--- config.mk ---
export PLATFORM = ihp-sg13g2
export DESIGN_NAME = pr_write_buffer
export DESIGN_NICKNAME = d
export VERILOG_FILES = /design/src/rtl/pr_pkg.sv /design/src/rtl/pr_write_buffer.sv
export SDC_FILE = /design/constraint.sdc
export NUM_CORES = 1
export LEC_CHECK = 0
export ABC_AREA = 1
export BUFFER_PORTS_ARGS = -buffer_cell sg13g2_buf_2
export CORE_AREA = 18 18 495 308
export DETAILED_ROUTE_END_ITERATION = 16
export DIE_AREA = 0 0 513 326
export MAX_ROUTING_LAYER = Metal4
export PLACE_DENSITY_LB_ADDON = 0.12
export SLEW_MARGIN = 10
export SYNTH_ARGS = -nofsm -noshare
export SYNTH_HDL_FRONTEND = slang
export SYNTH_SLANG_ARGS = --single-unit
--- constraint.sdc ---
create_clock -name clk -period 1.9 [get_ports clk]
set_input_delay 0.57 -clock clk [delete_from_list [all_inputs] [get_ports clk]]
set_output_delay 0.57 -clock clk [all_outputs]
set_load 0.02 [all_outputs]
--- src/rtl/pr_pkg.sv ---
// Shared PageRank buffer definitions: line geometry, write-buffer states, lane ordering.
package pr_pkg;

  localparam int FULL_WIDTH_DEF = 512;
  localparam int WIDTH_DEF      = 64;

  typedef enum logic [1:0] {
    EMPTY = 2'd0,
    FILL  = 2'd1,
    DRAIN = 2'd2
  } wb_state_e;

  function automatic int max_elems(input int full_w, input int w);
    return full_w / w;
  endfunction

  // Slot 0 is the most-significant lane; the read buffer unpacks in the same order.
  function automatic int slot_to_lane(input int k, input int n);
    return n - 1 - k;
  endfunction

endpackage

--- src/rtl/pr_write_buffer.sv ---
// Packs narrow elements into one masked wide memory write, issued when the line fills
// or on flush.
module pr_write_buffer
  import pr_pkg::*;
#(
  parameter int FULL_WIDTH = FULL_WIDTH_DEF,
  parameter int WIDTH      = WIDTH_DEF
) (
  input  logic                                    clk,
  input  logic                                    rst_n,
  input  logic                                    idata_valid,
  input  logic [WIDTH-1:0]                        idata,
  input  logic [7:0]                              base,
  output logic                                    iready,
  input  logic                                    flush,
  output logic                                    flush_done,
  output logic                                    wvalid,
  input  logic                                    wready,
  output logic [FULL_WIDTH-1:0]                   wdata,
  output logic [max_elems(FULL_WIDTH, WIDTH)-1:0] wmask
);

  localparam int MAX_ELEMS = max_elems(FULL_WIDTH, WIDTH);
  localparam int LW        = (MAX_ELEMS > 1) ? $clog2(MAX_ELEMS) : 1;
  localparam logic [7:0] MAX_B     = 8'(MAX_ELEMS);
  localparam logic [3:0] LAST_SLOT = 4'(MAX_ELEMS - 1);

  wb_state_e                         state;
  logic [3:0]                        wrptr;
  logic                              flush_pend;
  logic [MAX_ELEMS-1:0][WIDTH-1:0]   lanes;
  logic [MAX_ELEMS-1:0]              mask;

  logic          accept;
  logic [3:0]    wr_slot;
  logic [LW-1:0] wr_lane;
  logic          go_drain;

  always_comb begin
    accept  = idata_valid && (state != DRAIN);
    wr_slot = wrptr;
    if (state == EMPTY) wr_slot = (base < MAX_B) ? base[3:0] : 4'd0;
    wr_lane = LW'(slot_to_lane(int'(wr_slot), MAX_ELEMS));
    // A flush only drains when something is (or is about to be) held.
    go_drain = (accept && (wr_slot == LAST_SLOT)) ||
               (flush && ((state == FILL) || (state == EMPTY && accept)));
  end

  always_ff @(posedge clk or negedge rst_n) begin
    if (!rst_n) begin
      state      <= EMPTY;
      wrptr      <= 4'd0;
      flush_pend <= 1'b0;
      flush_done <= 1'b0;
      lanes      <= '0;
      mask       <= '0;
    end else begin
      flush_done <= 1'b0;
      case (state)
        EMPTY, FILL: begin
          if (accept) begin
            lanes[wr_lane] <= idata;
            mask[wr_lane]  <= 1'b1;
            wrptr          <= wr_slot + 4'd1;
          end
          if (go_drain) begin
            state      <= DRAIN;
            flush_pend <= flush;
          end else if (accept) begin
            state <= FILL;
          end
          if (state == EMPTY && flush && !accept) flush_done <= 1'b1;
        end
        DRAIN: begin
          if (flush) flush_pend <= 1'b1;
          if (wready) begin
            state      <= EMPTY;
            wrptr      <= 4'd0;
            lanes      <= '0;
            mask       <= '0;
            flush_pend <= 1'b0;
            flush_done <= flush_pend || flush;
          end
        end
        default: state <= EMPTY;
      endcase
    end
  end

  assign iready = (state != DRAIN);
  assign wvalid = (state == DRAIN);
  assign wdata  = lanes;
  assign wmask  = mask;

endmodule
Word-level counts from Yosys, hierarchy flattened
Cells that the tools add are included.
{"block": "op_classes", "n_eq_ne": 9, "muxes": 27, "n_addsub": 2, "n_reduce_logical": 17, "bitwise": 1, "magnitude_cmp": 3}
{"op": "two-way mux 512 bit", "n": 2}
{"op": "one-hot mux 512 bit (2 select lines)", "n": 1}
{"op": "bitwise mux 512 bit", "n": 1}
{"op": "demux 64 bit (select 3 bit)", "n": 1}
{"op": "two-way mux 64 bit", "n": 1}
{"op": "two-way mux 4 bit", "n": 4}
{"op": "two-way mux 8 bit", "n": 2}
{"op": "one-hot mux 8 bit (2 select lines)", "n": 1}
{"op": "less-than comparator 8 x 4 -> 1 bit (second input constant)", "n": 1}
{"op": "bitwise OR 8 bit", "n": 1}
{"op": "one-hot mux 4 bit (2 select lines)", "n": 1}
{"op": "logical AND 1 bit", "n": 7}
{"op": "two-way mux 1 bit", "n": 6}
{"op": "two-way mux 2 bit", "n": 3}
{"op": "inequality test 2 bit (second input constant)", "n": 3}
{"op": "AND reduction 3 bit", "n": 2}
{"op": "adder 4 x 1 -> 4 bit (second input constant)", "n": 1}
{"op": "equality test 4 x 3 -> 1 bit (second input constant)", "n": 1}
{"op": "less-than comparator 3 x 4 -> 1 bit (second input constant)", "n": 1}
{"op": "one-hot mux 1 bit (2 select lines)", "n": 2}
{"op": "one-hot mux 2 bit (2 select lines)", "n": 1}
{"op": "demux 1 bit (select 3 bit)", "n": 1}
{"op": "greater-or-equal comparator 3 x 1 -> 1 bit (second input constant)", "n": 1}
{"op": "logical OR 1 bit", "n": 3}
{"op": "11 further kinds", "n": 11}
{"block": "totals", "elab_cells": 72, "out_inout_bits": 523, "inputBits": 77, "ff_bits": 528}

Depth between registers and ports, before layout
Gate-level depths: netlist of run 1.
{"block": "depth", "depth_word": 11, "depth_mapped": 14, "ltp_nobuf": 12}

Worst setup path after synthesis of run 1
No wires, ideal clock.
{"block": "synth_path", "kind": "input to register", "start": "in base[4]", "end": "reg lanes (netlist bit wdata[356])", "path_slack_ns": 0.308, "t_arrival_ns": 1.461, "setup_time_ns": 0.131, "cell_stages": 13, "cell_sequence": "nor2_1 > nand2_1 > nor2b_1 > nand2_1 > nand2_1 > nor2_2 > nand2_1 > buf_4 > inv_4 > nor2_2 > buf_2 > nand2_1 > o21ai_1"}
{"block": "synth_between", "elab_chain_len": 11}
{"element": "start, declared", "line_no": "pr_write_buffer.sv:13", "rtl": "input logic [7:0] base,"}
{"element": "less-than comparator 8 x 4 -> 1 bit *", "line_no": "pr_write_buffer.sv:42", "rtl": "if (state == EMPTY) wr_slot = (base < MAX_B) ? base[3:0] : 4'd0;"}
{"element": "two-way mux 4 bit * (2 in a row)", "line_no": "pr_write_buffer.sv:42"}
{"element": "subtractor 3 bit *", "line_no": "pr_pkg.sv:19", "rtl": "return n - 1 - k;"}
{"element": "less-than comparator 3 x 4 -> 1 bit (not written as such) or greater-or-equal comparator 3 x 1 -> 1 bit (tied branches)", "line_no": "pr_write_buffer.sv:62", "rtl": "lanes[wr_lane] <= idata;"}
{"element": "logical AND 1 bit (not written as such)", "line_no": "pr_write_buffer.sv:62"}
{"element": "two-way mux 64 bit (not written as such)", "line_no": "pr_write_buffer.sv:62"}
{"element": "demux 64 bit (select 3 bit) *", "line_no": "pr_write_buffer.sv:62"}
{"element": "bitwise mux 512 bit *", "line_no": "pr_write_buffer.sv:62"}
{"element": "two-way mux 512 bit *", "line_no": "pr_write_buffer.sv:61", "rtl": "if (accept) begin"}
{"element": "one-hot mux 512 bit (2 select lines) *", "line_no": "pr_write_buffer.sv:59", "rtl": "case (state)"}
{"element": "end signal, assigned by index", "line_no": "pr_write_buffer.sv:62"}
{"element": "end, declared", "line_no": "pr_write_buffer.sv:31", "rtl": "logic [MAX_ELEMS-1:0][WIDTH-1:0] lanes;"}
Every way passes the cells marked *; elsewhere a longest branch is shown, timed or not. The select of a mux whose other input is x is not followed.
A chain may end at the register's enable or synchronous reset.

Worst setup path in the final report of run 1
{"block": "layout_path", "start": "reg state[1]", "end": "out wvalid"}
{"block": "layout_between", "elab_chain_len": 1}
{"element": "start, declared", "line_no": "pr_write_buffer.sv:28", "rtl": "wb_state_e state;"}
{"element": "start signal, assigned", "line_no": "pr_write_buffer.sv:51", "rtl": "state <= EMPTY;"}
{"element": "start signal, assigned", "line_no": "pr_write_buffer.sv:67", "rtl": "state <= DRAIN;"}
{"element": "start signal, assigned", "line_no": "pr_write_buffer.sv:70", "rtl": "state <= FILL;"}
{"element": "equality test 2 bit", "line_no": "pr_write_buffer.sv:91", "rtl": "assign wvalid = (state == DRAIN);"}
{"element": "end, declared", "line_no": "pr_write_buffer.sv:17", "rtl": "output logic wvalid,"}
No other way between the ends.

==> results of run 1 <==
## layout by cell type (no fill, tap or decap)
cell | netlist | routed
sg13g2_a21o_1 | 1 | 1
sg13g2_a21oi_1 | 10 | 10
sg13g2_a21oi_2 | 1 | 1
sg13g2_a22oi_1 | 2 | 2
sg13g2_buf_1 | 92 | 179
sg13g2_buf_16 | 0 | 113
sg13g2_buf_2 | 39 | 659
sg13g2_buf_4 | 18 | 47
sg13g2_buf_8 | 16 | 84
sg13g2_dfrbpq_1 | 528 | 528
sg13g2_inv_1 | 356 | 356
sg13g2_inv_2 | 7 | 7
sg13g2_inv_4 | 9 | 9
sg13g2_nand2_1 | 500 | 500
sg13g2_nand2_2 | 2 | 2
sg13g2_nand3_1 | 70 | 70
sg13g2_nand4_1 | 1 | 1
sg13g2_nor2_1 | 8 | 8
sg13g2_nor2_2 | 8 | 8
sg13g2_nor2b_1 | 47 | 45
sg13g2_nor2b_2 | 1 | 3
sg13g2_nor3_1 | 1 | 1
sg13g2_o21ai_1 | 519 | 519
## Yosys cell counts
cell type | n | area [um2]
sg13g2_nand4_1 | 1 | 10.9
sg13g2_buf_1 | 92 | 668
sg13g2_inv_4 | 9 | 98.0
sg13g2_nand2_1 | 500 | 3630
sg13g2_dfrbpq_1 | 528 | 25900
sg13g2_nor3_1 | 1 | 9.07
sg13g2_inv_2 | 7 | 50.8
sg13g2_nor2b_2 | 1 | 12.7
sg13g2_a21o_1 | 1 | 12.7
sg13g2_a21oi_1 | 10 | 90.7
sg13g2_nand3_1 | 70 | 635
sg13g2_a22oi_1 | 2 | 21.7
sg13g2_nor2b_1 | 47 | 426
sg13g2_o21ai_1 | 519 | 4710
sg13g2_buf_8 | 16 | 377
sg13g2_nor2_1 | 8 | 58.1
sg13g2_buf_2 | 39 | 354
sg13g2_a21oi_2 | 1 | 14.5
sg13g2_buf_4 | 18 | 261
sg13g2_nand2_2 | 2 | 21.8
sg13g2_inv_1 | 356 | 1940
sg13g2_nor2_2 | 8 | 87.1
## through the flow
| step | std cells | setup slack [ns] | instance area [um2] | TNS (ns) |
|---|---|---|---|---|
| 5_1_grt | 3153 | 0.00785 | 52800 | 0 |
| 4_1_cts | 3153 | 0.0140 | 52700 | 0 |
| 3_3_place_gp | 3054 | -0.309 | 48300 | -75.83 |
| 3_5_place_dp | 3056 | -0.454 | 48300 | -61.25 |
| 2_1_floorplan | 2236 | 0.308 | 39400 | 0 |
| 6_report | 3153 | 0.155 | 52800 | 0 |
## cell type report
class,instances,share of cell area
sequential,528,0.490
timing repair buffer,985,0.202
multi-input combinational,1171,0.185
inverter,372,0.0395
clock buffer,97,0.0834
## timing repair
action / 4_1_cts / 5_1_grt
endpoints found under the hold margin: 0 / 0
pin swaps: 0 / 0
endpoints found under the setup margin: 14 / 39
resized for setup: 4 / 4
## cell families (layout without fill, tap and decap cells)
group / count (synthesis) / count (layout) / share of synthesized area
AO/OA/AOI/OAI: 533 / 533 / 0.123
AND/OR/NAND/NOR: 638 / 638 / 0.124
buffers and inverters: 537 / 1454 / 0.0952
flip-flops: 528 / 528 / 0.657
## registers in the layout (all words and copies together), names as in the netlist
name / cells
wmask: 8
flush_done: 1
wrptr: 4
flush_pend: 1
state: 2
wdata: 512
## worst paths after layout
kind	start	to	slack [ns]
worst max-delay path	state[1]	wvalid	0.16
worst min-delay path	wdata[59]	wdata[59]	0.29
worst max register to register	state[1]	wdata[497]	0.21
worst min register to register	wdata[59]	wdata[59]	0.29
max in group asynchronous	rst_n	wdata[400]	0.68
min in group asynchronous	rst_n	wdata[500]	0.65
## power by group through the flow
stage | sequential [mW] | clock [mW] | combinational, mW
4_1_cts | 21.9 | 11.1 | 11.6
6_report | 21.8 | 11.0 | 11.4
2_1_floorplan | 23.1 | 0 | 3.46
3_3_place_gp | 21.9 | 0 | 11.5
3_5_place_dp | 22.0 | 0 | 11.6
5_1_grt | 22.2 | 11.5 | 12.4
## routing by layer
layer / vias up / part of all wire / GRT usage
Metal3: 179 / 0.49 / 0.173
Metal2: 8787 / 0.50 / 0.217
Metal1: 9232 / - / -
Metal4: 0 / 0.011 / 0.000548
Metal5: - / 0 / -
## worst register-to-register path, stage by stage, from the launching register on
cell             delay [ns]
sg13g2_dfrbpq_1        0.22
sg13g2_inv_2           0.06
sg13g2_nor2_2          0.15
sg13g2_inv_4           0.08
sg13g2_nor2_2          0.07
sg13g2_buf_1           0.24
sg13g2_inv_1           0.20
sg13g2_buf_2           0.16
sg13g2_buf_2           0.15
sg13g2_buf_1           0.12
sg13g2_nand3_1         0.06
sg13g2_o21ai_1         0.05
==> impl.org, run 1 <==
** Timing
- Unrepaired setup endpoints after global routing :: false
- The clock arrives with 0.00924 ns of skew.
- Maximum achievable frequency :: 573 MHz
- Final hold vios :: 0
- The number of max-fanout violations in the final report is 1.
- Headroom to the max-slew limit :: 0.698
- At the pin with the least slew margin, the transition time is 0.758 ns.
- Dividing the final minimum period by the clock period gives 0.918.
- Final count of negative-setup-slack endpoints :: 0
- Post-route minimum period :: 1.74 ns
- Hold is met by 0.286 ns.
- Max-slew violation count :: 0

** Finish
- Number of filler cells placed in the layout :: 8461
- Layout Utilization :: 0.385
- Share of layout cells above drive strength 1 :: 0.296
- The multi-input combinational cells in the finished layout cover a total of 9750 um2.
- # diodes :: 0
- From synthesis to final layout, the design area changed by 34.1%.
- Summing all flip-flop and latch instances after layout gives 25900 um2.
- # nets final :: 3218

** GRT
- Entering global routing, the biggest net connects 17 pins.
- Overall track demand over capacity in global routing :: 0.134
- Global-route wire length before repair :: 179 mm
- Overflow after GRT :: 0
- The number of antenna violations at the first check in global routing is 0.
- Via count of the first global-routing pass :: 19.7k

** Placement
- Placed wire-length estimate after detailed placement :: 103 mm
- IO Port Bufs :: 599
- Final Wtd Congestion :: 0.687

** Flow run
- Count of max-cap constraint violations :: 0

** Floorplanning
- DIE AREA :: 167000 um2
- Number of tap instances :: 0
- Pin placement for this block handled 600 I/O pins.
- The floorplan has 76 rows.
- Die Y-Extent :: 326 um
- After floorplanning, the core was sized to cover 137000 um2.
- Starting utilization of the core area :: 0.287
- In this run the horizontal extent of the chip is 513 um.

** Clocking
- The clock tree synthesis step divided the H-tree into 4 levels.
- No sink is reached through more buffers than the 3 on the longest clock path.
- Clock-pin slew was measured on the worst setup and hold paths at 0.02 ns.
- Later-pin clock latency in the skew report :: 0.34 ns
- Number of buffers inserted during clock tree synthesis :: 83
- In this run, post-CTS hold repair placed 0 buffers.
- Count of buffers added by post-CTS timing repair for setup :: 0
- TritonCTS clock tree :: done
- The clock drives 528 sinks.
- CTS Root Buffer Type :: sg13g2_buf_16

** Synthesis
- Post-synthesis cell type count :: 22
- Summing every instance area after synthesis gives 39400 um2.
- Counting every instance in the synthesized netlist gives 2236.
- Per-instance average area after synthesis :: 17.6 um2
- Share of the yosys chip area belonging to registers :: 0.657
- Total of warnings raised by yosys :: 1
- Counting every net in the synthesized netlist gives 2313.
- In this run, synthesis produced a sequential element count of 528.

** Setup path
- By instance count, the cell type seen most on the critical path is sg13g2_buf_2.
- The critical path crosses 5 cells after its start point.
- The number of buffers and inverters on the critical path is 4.
- The critical path goes through inv_2 > nor2_2 > buf_8 > buf_2 > buf_2.
- Element type at the critical path end :: primary output
- Crit path required time :: 1.33 ns
- The slowest stage of the critical path belongs to the cell sg13g2_dfrbpq_1.
- Max Fanout on Critical Path :: 8
- The worst setup path is of the reg -> out kind.
- Broken down by cell family, the worst path's largest delay share belongs to buffers and inverters.
- Data on the critical path arrives at its endpoint at 1.17 ns.
- Max stage delay on crit path :: 0.22 ns
- R2R depth :: 11
- The worst setup path is launched from a register.

** Routing
- In the detailed route, the total length drawn on Metal3 is 62.5 mm.
- Routed vias :: 18.2k
- Wl on Metal2 :: 64.4 mm
- In the routed design, unresolved DRC markers number 0.
- After detailed routing, the Metal4 layer carries 1.37 mm of wire.
- In this run the remaining antenna-violating nets after routing total 0.
- WL final :: 128 mm
- DRC violation total after the first TritonRoute iteration :: 785
- Before antenna repair, the detailed router went through 4 iterations.
- Using the TritonRoute via totals, the vias-per-cell ratio works out to 5.77.
- Dividing the detail-routed wire length by the instance count gives 40.7 um.

** Pwr
- Switching power :: 12.3 mW
- The share of total power dissipated in combinational logic is 0.258.
- The internal portion of the total power is 32.0 mW.
- Power density over the cells :: 839 nW/um2
- Peak supply drop :: 21.8 mV
- Switching portion of total power :: 0.278
- Power comes to 44.3 mW.
- Of the total power, registers draw 0.493.
- Lkg Pwr :: 5660 nW
- The share of total power dissipated in the clock network is 0.250.

** Outcome
- The final reports fail on max-fanout violations.
- The run finished, with violations left.

** Worst hold path
- The worst hold path belongs to the class reg -> reg.
- Worst hold path stage count :: 2
Power figures use the tool's default switching activity.
==> inputs of run 2 (changes only) <==
--- a/config.mk
+++ b/config.mk
@@ -7,9 +7,9 @@
 export LEC_CHECK = 0
 export ABC_AREA = 1
 export BUFFER_PORTS_ARGS = -buffer_cell sg13g2_buf_2
-export CORE_AREA = 18 18 495 308
+export CORE_AREA = 18 18 540 283
 export DETAILED_ROUTE_END_ITERATION = 16
-export DIE_AREA = 0 0 513 326
+export DIE_AREA = 0 0 558 301
 export MAX_ROUTING_LAYER = Metal4
 export PLACE_DENSITY_LB_ADDON = 0.12
 export SLEW_MARGIN = 10
==> impl.org, run 2 (synthesis gave the netlist of run 1 again) <==
** Routing
- The count of nets left with antenna violations once routing finished came out at 0.
- Drt via density :: 5.81
- In the routed design, unresolved DRC markers number 0.
- Average wire per standard cell :: 39.3 um
- WL final :: 126 mm
- Routed vias :: 18.6k
- In this run, the number of DRC markers left after iteration 0 of detailed routing was 1090.
- The first detailed-routing pass took 5 iterations.

** Floorplanning
- The die covers 168000 um2.
- FP Rows :: 69
- The region available for standard cell placement spans 136000 um2.
- Die Y-Extent :: 301 um
- Starting utilization of the core area :: 0.289
- In this run the horizontal extent of the chip is 558 um.
- Number of tap instances :: 0
- In this run the count of I/O pins placed on the die edge is 600.

** Setup path
- Startpoint types :: input port
- Reg-to-reg critical path endpoint :: wdata[187]
- Termination of the worst setup path :: wdata[459]
- Beginning of the worst register-to-register path :: state[1]
- Among cell families on the critical path, the largest total delay comes from buffers and inverters.
- The critical path is of the in -> reg type.
- Tracing the worst setup path back leads to its startpoint at base[4].
- Data arrives at the worst endpoint at 1.92 ns.
- Element type at the critical path end :: register
- Traced cell by cell, the critical path runs through buf_2 > nor2_1 > nand2_1 > nor2b_2 > buf_8 > nand2_1 > nand2_1 > buf_1 > nor2_1 > buf_1 > nand2_1 > buf_1 > buf_1 > nand3_1 > o21ai_1.
- The number of cells on the worst reg-to-reg path is 11.
- Max Fanout on Critical Path :: 7
- For this design, the slowest cell found on the critical path is sg13g2_buf_1.
- The largest single stage delay on the critical path is 0.18 ns.
- Setup slack on the worst reg-to-reg path comes out at 0.32 ns.
- Number of logic stages on the critical path including buffering :: 15
- Count of buffer and inverter cells on the critical path :: 6
- For the worst setup path, the data required time is 2.09 ns.

** Clocking
- TritonCTS clock tree :: done
- After clock tree synthesis, the clock-pin slew on the worst setup and hold paths is 0.02 ns.
- The H-tree generated during clock tree synthesis spans 4 levels.
- Count of buffers added by post-CTS timing repair for setup :: 0
- For the worst-skew pair, the clock arrives at the later sink with an insertion delay of 0.33 ns.
- Number of buffers on the longest clock path :: 3
- For this design, the sink count on the clock tree is 528.
- Buffers inserted during clock tree synthesis total 83.
- The cell sitting at the root of the clock tree is a sg13g2_buf_16.

** Timing
- Maximum achievable frequency :: 579 MHz
- Least-Margin Pin Slew :: 0.617 ns
- The hold violation total from the final report came to 0.
- Hold is met by 0.286 ns.
- Final count of negative-setup-slack endpoints :: 0
- The number of max-fanout violations in the final report was 1.
- The worst path meets setup with 0.173 ns of slack.
- Setup repair after global routing left no endpoint under its margin.
- Clock skew :: 0.0101 ns
- Headroom to the max-slew limit came out at 0.754.
- The number of max-slew violations in the final report was 0.
- Post-route minimum period :: 1.73 ns
- Portion of the clock cycle consumed by the worst path in the final layout :: 0.909

** Outcome
- The final reports fail on max-fanout violations.
- The run finished, with violations left.

** Pwr
- Power spread over the standard cell area amounts to 832 nW/um2.
- Of the total power, the clock network draws 0.249.
- Relative contribution of sequential cells to total power :: 0.494
- Summing internal, switching and leakage power gives 44.4 mW.
- Of the total power, the share spent switching nets is 0.277.
- Lkg Pwr :: 5570 nW
- The internal portion of the total power is 32.0 mW.
- The share of total power dissipated in combinational logic is 0.257.
- Switching power :: 12.3 mW
- VDD sags by at most 22.7 mV.

** Placement
- Input and output buffers added on the ports amount to 599.
- Placed wire-length estimate after detailed placement :: 99.2 mm
- Pre-CTS setup slack :: -0.313 ns
- The placed instances occupy a cell area of 48900 um2.
- The congestion estimate from routability-driven global placement came to 0.557.
- After detailed placement, the design holds a cell count of 3105.

** Finish
- Final std cell area, no fill :: 53300 um2
- Number of standard cells in the layout, taps in and fillers out :: 3202
- Of the cells placed in the final design, the portion with a size suffix greater than 1 is 0.295.
- The library cell used most frequently in the layout, excluding fill and tap cells, is sg13g2_buf_2.
- The register with the most flip-flops in the layout has 512 of them.
- Commonest cells after routing, fill and taps aside :: 672 x sg13g2_buf_2, 528 x sg13g2_dfrbpq_1, 519 x sg13g2_o21ai_1
- From synthesis to final layout, the design area changed by 35.4%.
- For this run, the post-layout net count is 3267.
- The number of antenna diodes in the final layout is 0.

** GRT
- The number of antenna violations at the first check in global routing was 0.
- Overall track demand over capacity in global routing :: 0.130
- Entering global routing, the biggest net connects 17 pins.
- The first global-routing pass estimated 173 mm of wire.
- Summed over all layers, the global routing overflow is 0.
- The via count of the first global-routing pass is 19.0k.

** Worst hold path
- Hold Crit Class :: reg -> reg

** Flow run
- Count of max-cap constraint violations :: 0
[run 2: power groups by stage]
stage / Clock (mW) / Sequential [mW] / Combinational (mW)
6_report: 11.0 / 21.9 / 11.4
5_1_grt: 11.6 / 22.2 / 12.4
4_1_cts: 11.1 / 22.0 / 11.6
3_5_place_dp: 0 / 22.1 / 11.6
3_3_place_gp: 0 / 22.1 / 11.6
2_1_floorplan: 0 / 23.1 / 3.46
[run 2: through the flow]
| stage | utilization | setup TNS [ns] |
|---|---|---|
| final | 0.392 | 0 |
| after global routing | 0.392 | 0 |
| after CTS | 0.392 | 0 |
| after detailed placement | 0.359 | -108.96 |
| after global placement | 0.359 | -116.38 |
| after floorplan | - | 0 |
[run 2: area by class of cell]
cell class | instances | area, um2
multi-input combinational | 1171 | 9740
fill | 8419 | 82800
sequential | 528 | 25900
timing repair buffer | 1034 | 11200
clock buffer | 97 | 4400
inverter | 372 | 2090
[run 2: tightest hold or removal path: cells and delay by family (launching register included)]
kind,cells,cell delay (ns)
AND/OR/NAND/NOR,1,0.04
flip-flops,1,0.17
AO/OA/AOI/OAI,1,0.04
[run 2: what timing repair did]
action                                  4_1_cts  5_1_grt
resized for setup                             0        1
endpoints found under the setup margin        0      112
hold endpoints to repair                      0        0
hold buffers                                  0        0
[run 2: how the worst min path moves through the flow]
stage	startpoint	end	cells past startpoint
2_1_floorplan	wrptr[0]	wrptr[0]	2
3_3_place_gp	wdata[19]	wdata[19]	2
3_5_place_dp	wdata[19]	wdata[19]	2
4_1_cts	wdata[367]	wdata[367]	2
5_1_grt	wdata[361]	wdata[361]	2
6_report	wdata[18]	wdata[18]	2
[run 2: routing by layer]
metal / global-route usage / wire length [um]
Metal5: - / 0
Metal4: 0.00232 / 3180
Metal3: 0.119 / 43200
Metal2: 0.271 / 79500
==> inputs of run 3 (changes only) <==
--- a/config.mk
+++ b/config.mk
@@ -7,9 +7,9 @@
 export LEC_CHECK = 0
 export ABC_AREA = 1
 export BUFFER_PORTS_ARGS = -buffer_cell sg13g2_buf_2
-export CORE_AREA = 18 18 540 283
+export CORE_AREA = 20 20 426 227
 export DETAILED_ROUTE_END_ITERATION = 16
-export DIE_AREA = 0 0 558 301
+export DIE_AREA = 0 0 446 247
 export MAX_ROUTING_LAYER = Metal4
 export PLACE_DENSITY_LB_ADDON = 0.12
 export SLEW_MARGIN = 10
==> constraint.sdc (replaced) <==
create_clock -name clk -period 1.5 [get_ports clk]
set_input_delay 0.45 -clock clk [delete_from_list [all_inputs] [get_ports clk]]
set_output_delay 0.45 -clock clk [all_outputs]
set_load 0.02 [all_outputs]
==> impl.org, run 3 (synthesis gave the netlist of run 1 again) <==
** Timing
- Headroom to the max-slew limit :: 0.766
- Clock skew :: 0.0131 ns
- Hold is met by 0.288 ns.
- Final hold vios :: 0
- Max-slew violation count :: 0
- Final worst setup slack :: 0.0736 ns
- Portion of the clock cycle consumed by the worst path in the final layout :: 0.951
- Max-fanout violation count :: 1
- Adding up every negative setup slack in the final design gives 0 ns.
- Timing would allow up to 701 MHz.
- Setup violations remaining at the end of the flow were counted as 0.
- Least-Margin Pin Slew :: 0.587 ns
- After layout, the minimum clock period comes to 1.43 ns.

** Setup path
- The worst setup path is captured at a register.
- Along the worst path, the maximum fanout reaches 8.
- The worst setup path is of the reg -> reg kind.
- CP cell instances :: inv_4 > nor2_2 > buf_4 > buf_1 > nor2b_2 > nand2_1 > o21ai_1
- Broken down by cell family, the worst path's largest delay share belongs to simple AND/OR/NAND/NOR gates.
- CP arrival :: 1.62 ns
- Count of buffer and inverter cells on the critical path :: 3
- STA puts the critical path data required time at 1.70 ns.
- Max stage delay on crit path :: 0.33 ns
- Cell with the largest stage delay on the worst path :: sg13g2_nor2b_2
- The worst setup path is launched from a register.

** Worst hold path
- The worst hold path belongs to the class reg -> reg.

** Flow run
- Count of max-cap constraint violations :: 0

** Floorplanning
- The initial utilization of the core area, before any placement, comes to 0.475.
- Die Y-Extent :: 247 um
- Num ports :: 600
- The die covers 110000 um2.
- Measured along the x axis, the die boundary spans 446 um.
- The core region is 82800 um2.
- Number of tap instances :: 0
- In this run the core area contains 54 standard-cell rows.

** Placement
- Port buffering added 599 buffers.
- Final Wtd Congestion :: 0.658
- Pre-CTS setup slack :: -0.439 ns
- The wire-length estimate of the detail-placed layout is 92.7 mm.

** Pwr
- The design draws 56.0 mW.
- Lkg Pwr :: 2280 nW
- Portion of total power attributed to the clock network :: 0.248
- Of the total power, combinational logic draws 0.263.
- Internal power of the cells :: 40.7 mW
- Of the total power, the share spent switching nets is 0.274.
- The share of total power dissipated in sequential elements is 0.489.
- Peak supply drop :: 23.3 mV
- For this design the ratio of total power to cell area is 1050 nW/um2.
- For this design the total switching power over the nets is 15.4 mW.

** Finish
- Layout Utilization :: 0.647
- Of the cells placed in the final design, the portion with a size suffix greater than 1 is 0.317.
- Max reg flops :: 512
- The top cell types in the final layout, fill and taps aside, are 681 x sg13g2_buf_2, 526 x sg13g2_dfrbpq_1, 519 x sg13g2_o21ai_1.
- Fill cells in the final layout number 4001.
- The library cell used most frequently in the layout, excluding fill and tap cells, is sg13g2_buf_2.
- After the last flow step, the layout net total stands at 3273.
- From synthesis to final layout, the design area changed by 36.2%.
- # diodes :: 0

** Clocking
- CTS Root Buffer Type :: sg13g2_buf_16
- Post-CTS clock slew at the launch and capture registers of the worst setup and hold paths :: 0.02 ns
- Clock Sinks :: 528
- # H-tree levels :: 4
- In this run the deepest clock path goes through 3 buffers.
- TritonCTS clock tree :: done
- Clock tree synthesis inserted a total of 83 buffers.
- Later-pin clock latency in the skew report :: 0.33 ns

** GRT
- The via count of the first global-routing pass is 19.5k.
- Overall track demand over capacity in global routing :: 0.183
- The first global-routing pass estimated 166 mm of wire.
- Number of antenna violations at the first check in global routing :: 0
- For this run the aggregate overflow at the end of global routing stands at 0.
- Entering global routing, the biggest net connects 17 pins.

** Outcome
- Status :: complete, but fails checks
- The final reports fail on max-fanout violations.

** Routing
- DRC violation total after the first TritonRoute iteration :: 1159
- Detailed routing inserted a total of 19.0k vias.
- The final layout contains routed wiring with a total length of 117 mm.
- Pre-antenna DRT Iters :: 5
- Drt via density :: 5.92
- In the routed design, unresolved DRC markers number 0.
- Dividing the detail-routed wire length by the instance count gives 36.3 um.
- The detail route stage leaves a number of antenna-violating nets equal to 0.
-- run 3: changes by cell type in the layout (fill, tap and decap cells not counted), moves of 7 or more --
cell | before | now
sg13g2_buf_1 | 217 | 180
sg13g2_nand2_2 | 2 | 16
sg13g2_buf_8 | 95 | 106
sg13g2_buf_4 | 32 | 62
sg13g2_nor2b_2 | 2 | 13
sg13g2_buf_16 | 115 | 108
sg13g2_buf_2 | 672 | 681
sg13g2_nand2_1 | 500 | 486
sg13g2_nor2b_1 | 46 | 35
-- run 3: timing repair --
item	in CTS	in global routing
endpoints found under the setup margin	105	427
gates resized for setup	14	43
hold buffers	0	0
setup buffers	2	16
pin swaps	1	10
-- run 3: worst paths after layout --
path                       startpoint         end  slack, ns  depth (start not counted)
max in group asynchronous       rst_n  wdata[188]       0.35                          5
setup / recovery             state[1]  wdata[296]       0.07                          7
hold / removal              wdata[35]   wdata[35]       0.29                          2
hold reg to reg             wdata[35]   wdata[35]       0.29                          2
setup reg to reg             state[1]  wdata[296]       0.07                          7
min in group asynchronous       rst_n  wdata[227]       0.46                          2
-- run 3: layout make-up --
type                    count  area [um2]  share of cell area
repair buffers           1040       11400               0.212
flip-flops and latches    528       25900               0.483
clock buffers              97        4400              0.0821
multi-input cells        1171        9840               0.184
inverters                 372        2100              0.0392
-- run 3: power groups by stage --
stage / sequential (mW) / clock (mW) / combinational (mW)
after floorplan: 29.3 / 0 / 4.39
after global placement: 27.4 / 0 / 14.3
after detailed placement: 27.5 / 0 / 14.6
after CTS: 27.4 / 13.9 / 14.6
after global routing: 27.7 / 14.4 / 15.9
final: 27.4 / 13.9 / 14.7
-- run 3: layer usage --
| metal | up-vias | global-route usage | routed length [um] |
|---|---|---|---|
| Metal5 | - | - | 0 |
| Metal4 | 0 | 0.00220 | 3700 |
| Metal3 | 465 | 0.217 | 51900 |
| Metal2 | 9177 | 0.321 | 60900 |
| Metal1 | 9344 | - | - |
-- run 3: per-stage QoR --
| stage | cells | instance area [um2] |
|---|---|---|
| finish | 3208 | 53600 |
| global route | 3208 | 53600 |
| CTS | 3192 | 53200 |
| detailed placement | 3093 | 48800 |
| global placement | 3088 | 48700 |
| floorplan | 2236 | 39400 |
-- run 3: worst min-delay path, cell delays in order (launching register included) --
cell	delay, ns
sg13g2_dfrbpq_1	0.17
sg13g2_nand2_1	0.04
sg13g2_o21ai_1	0.04
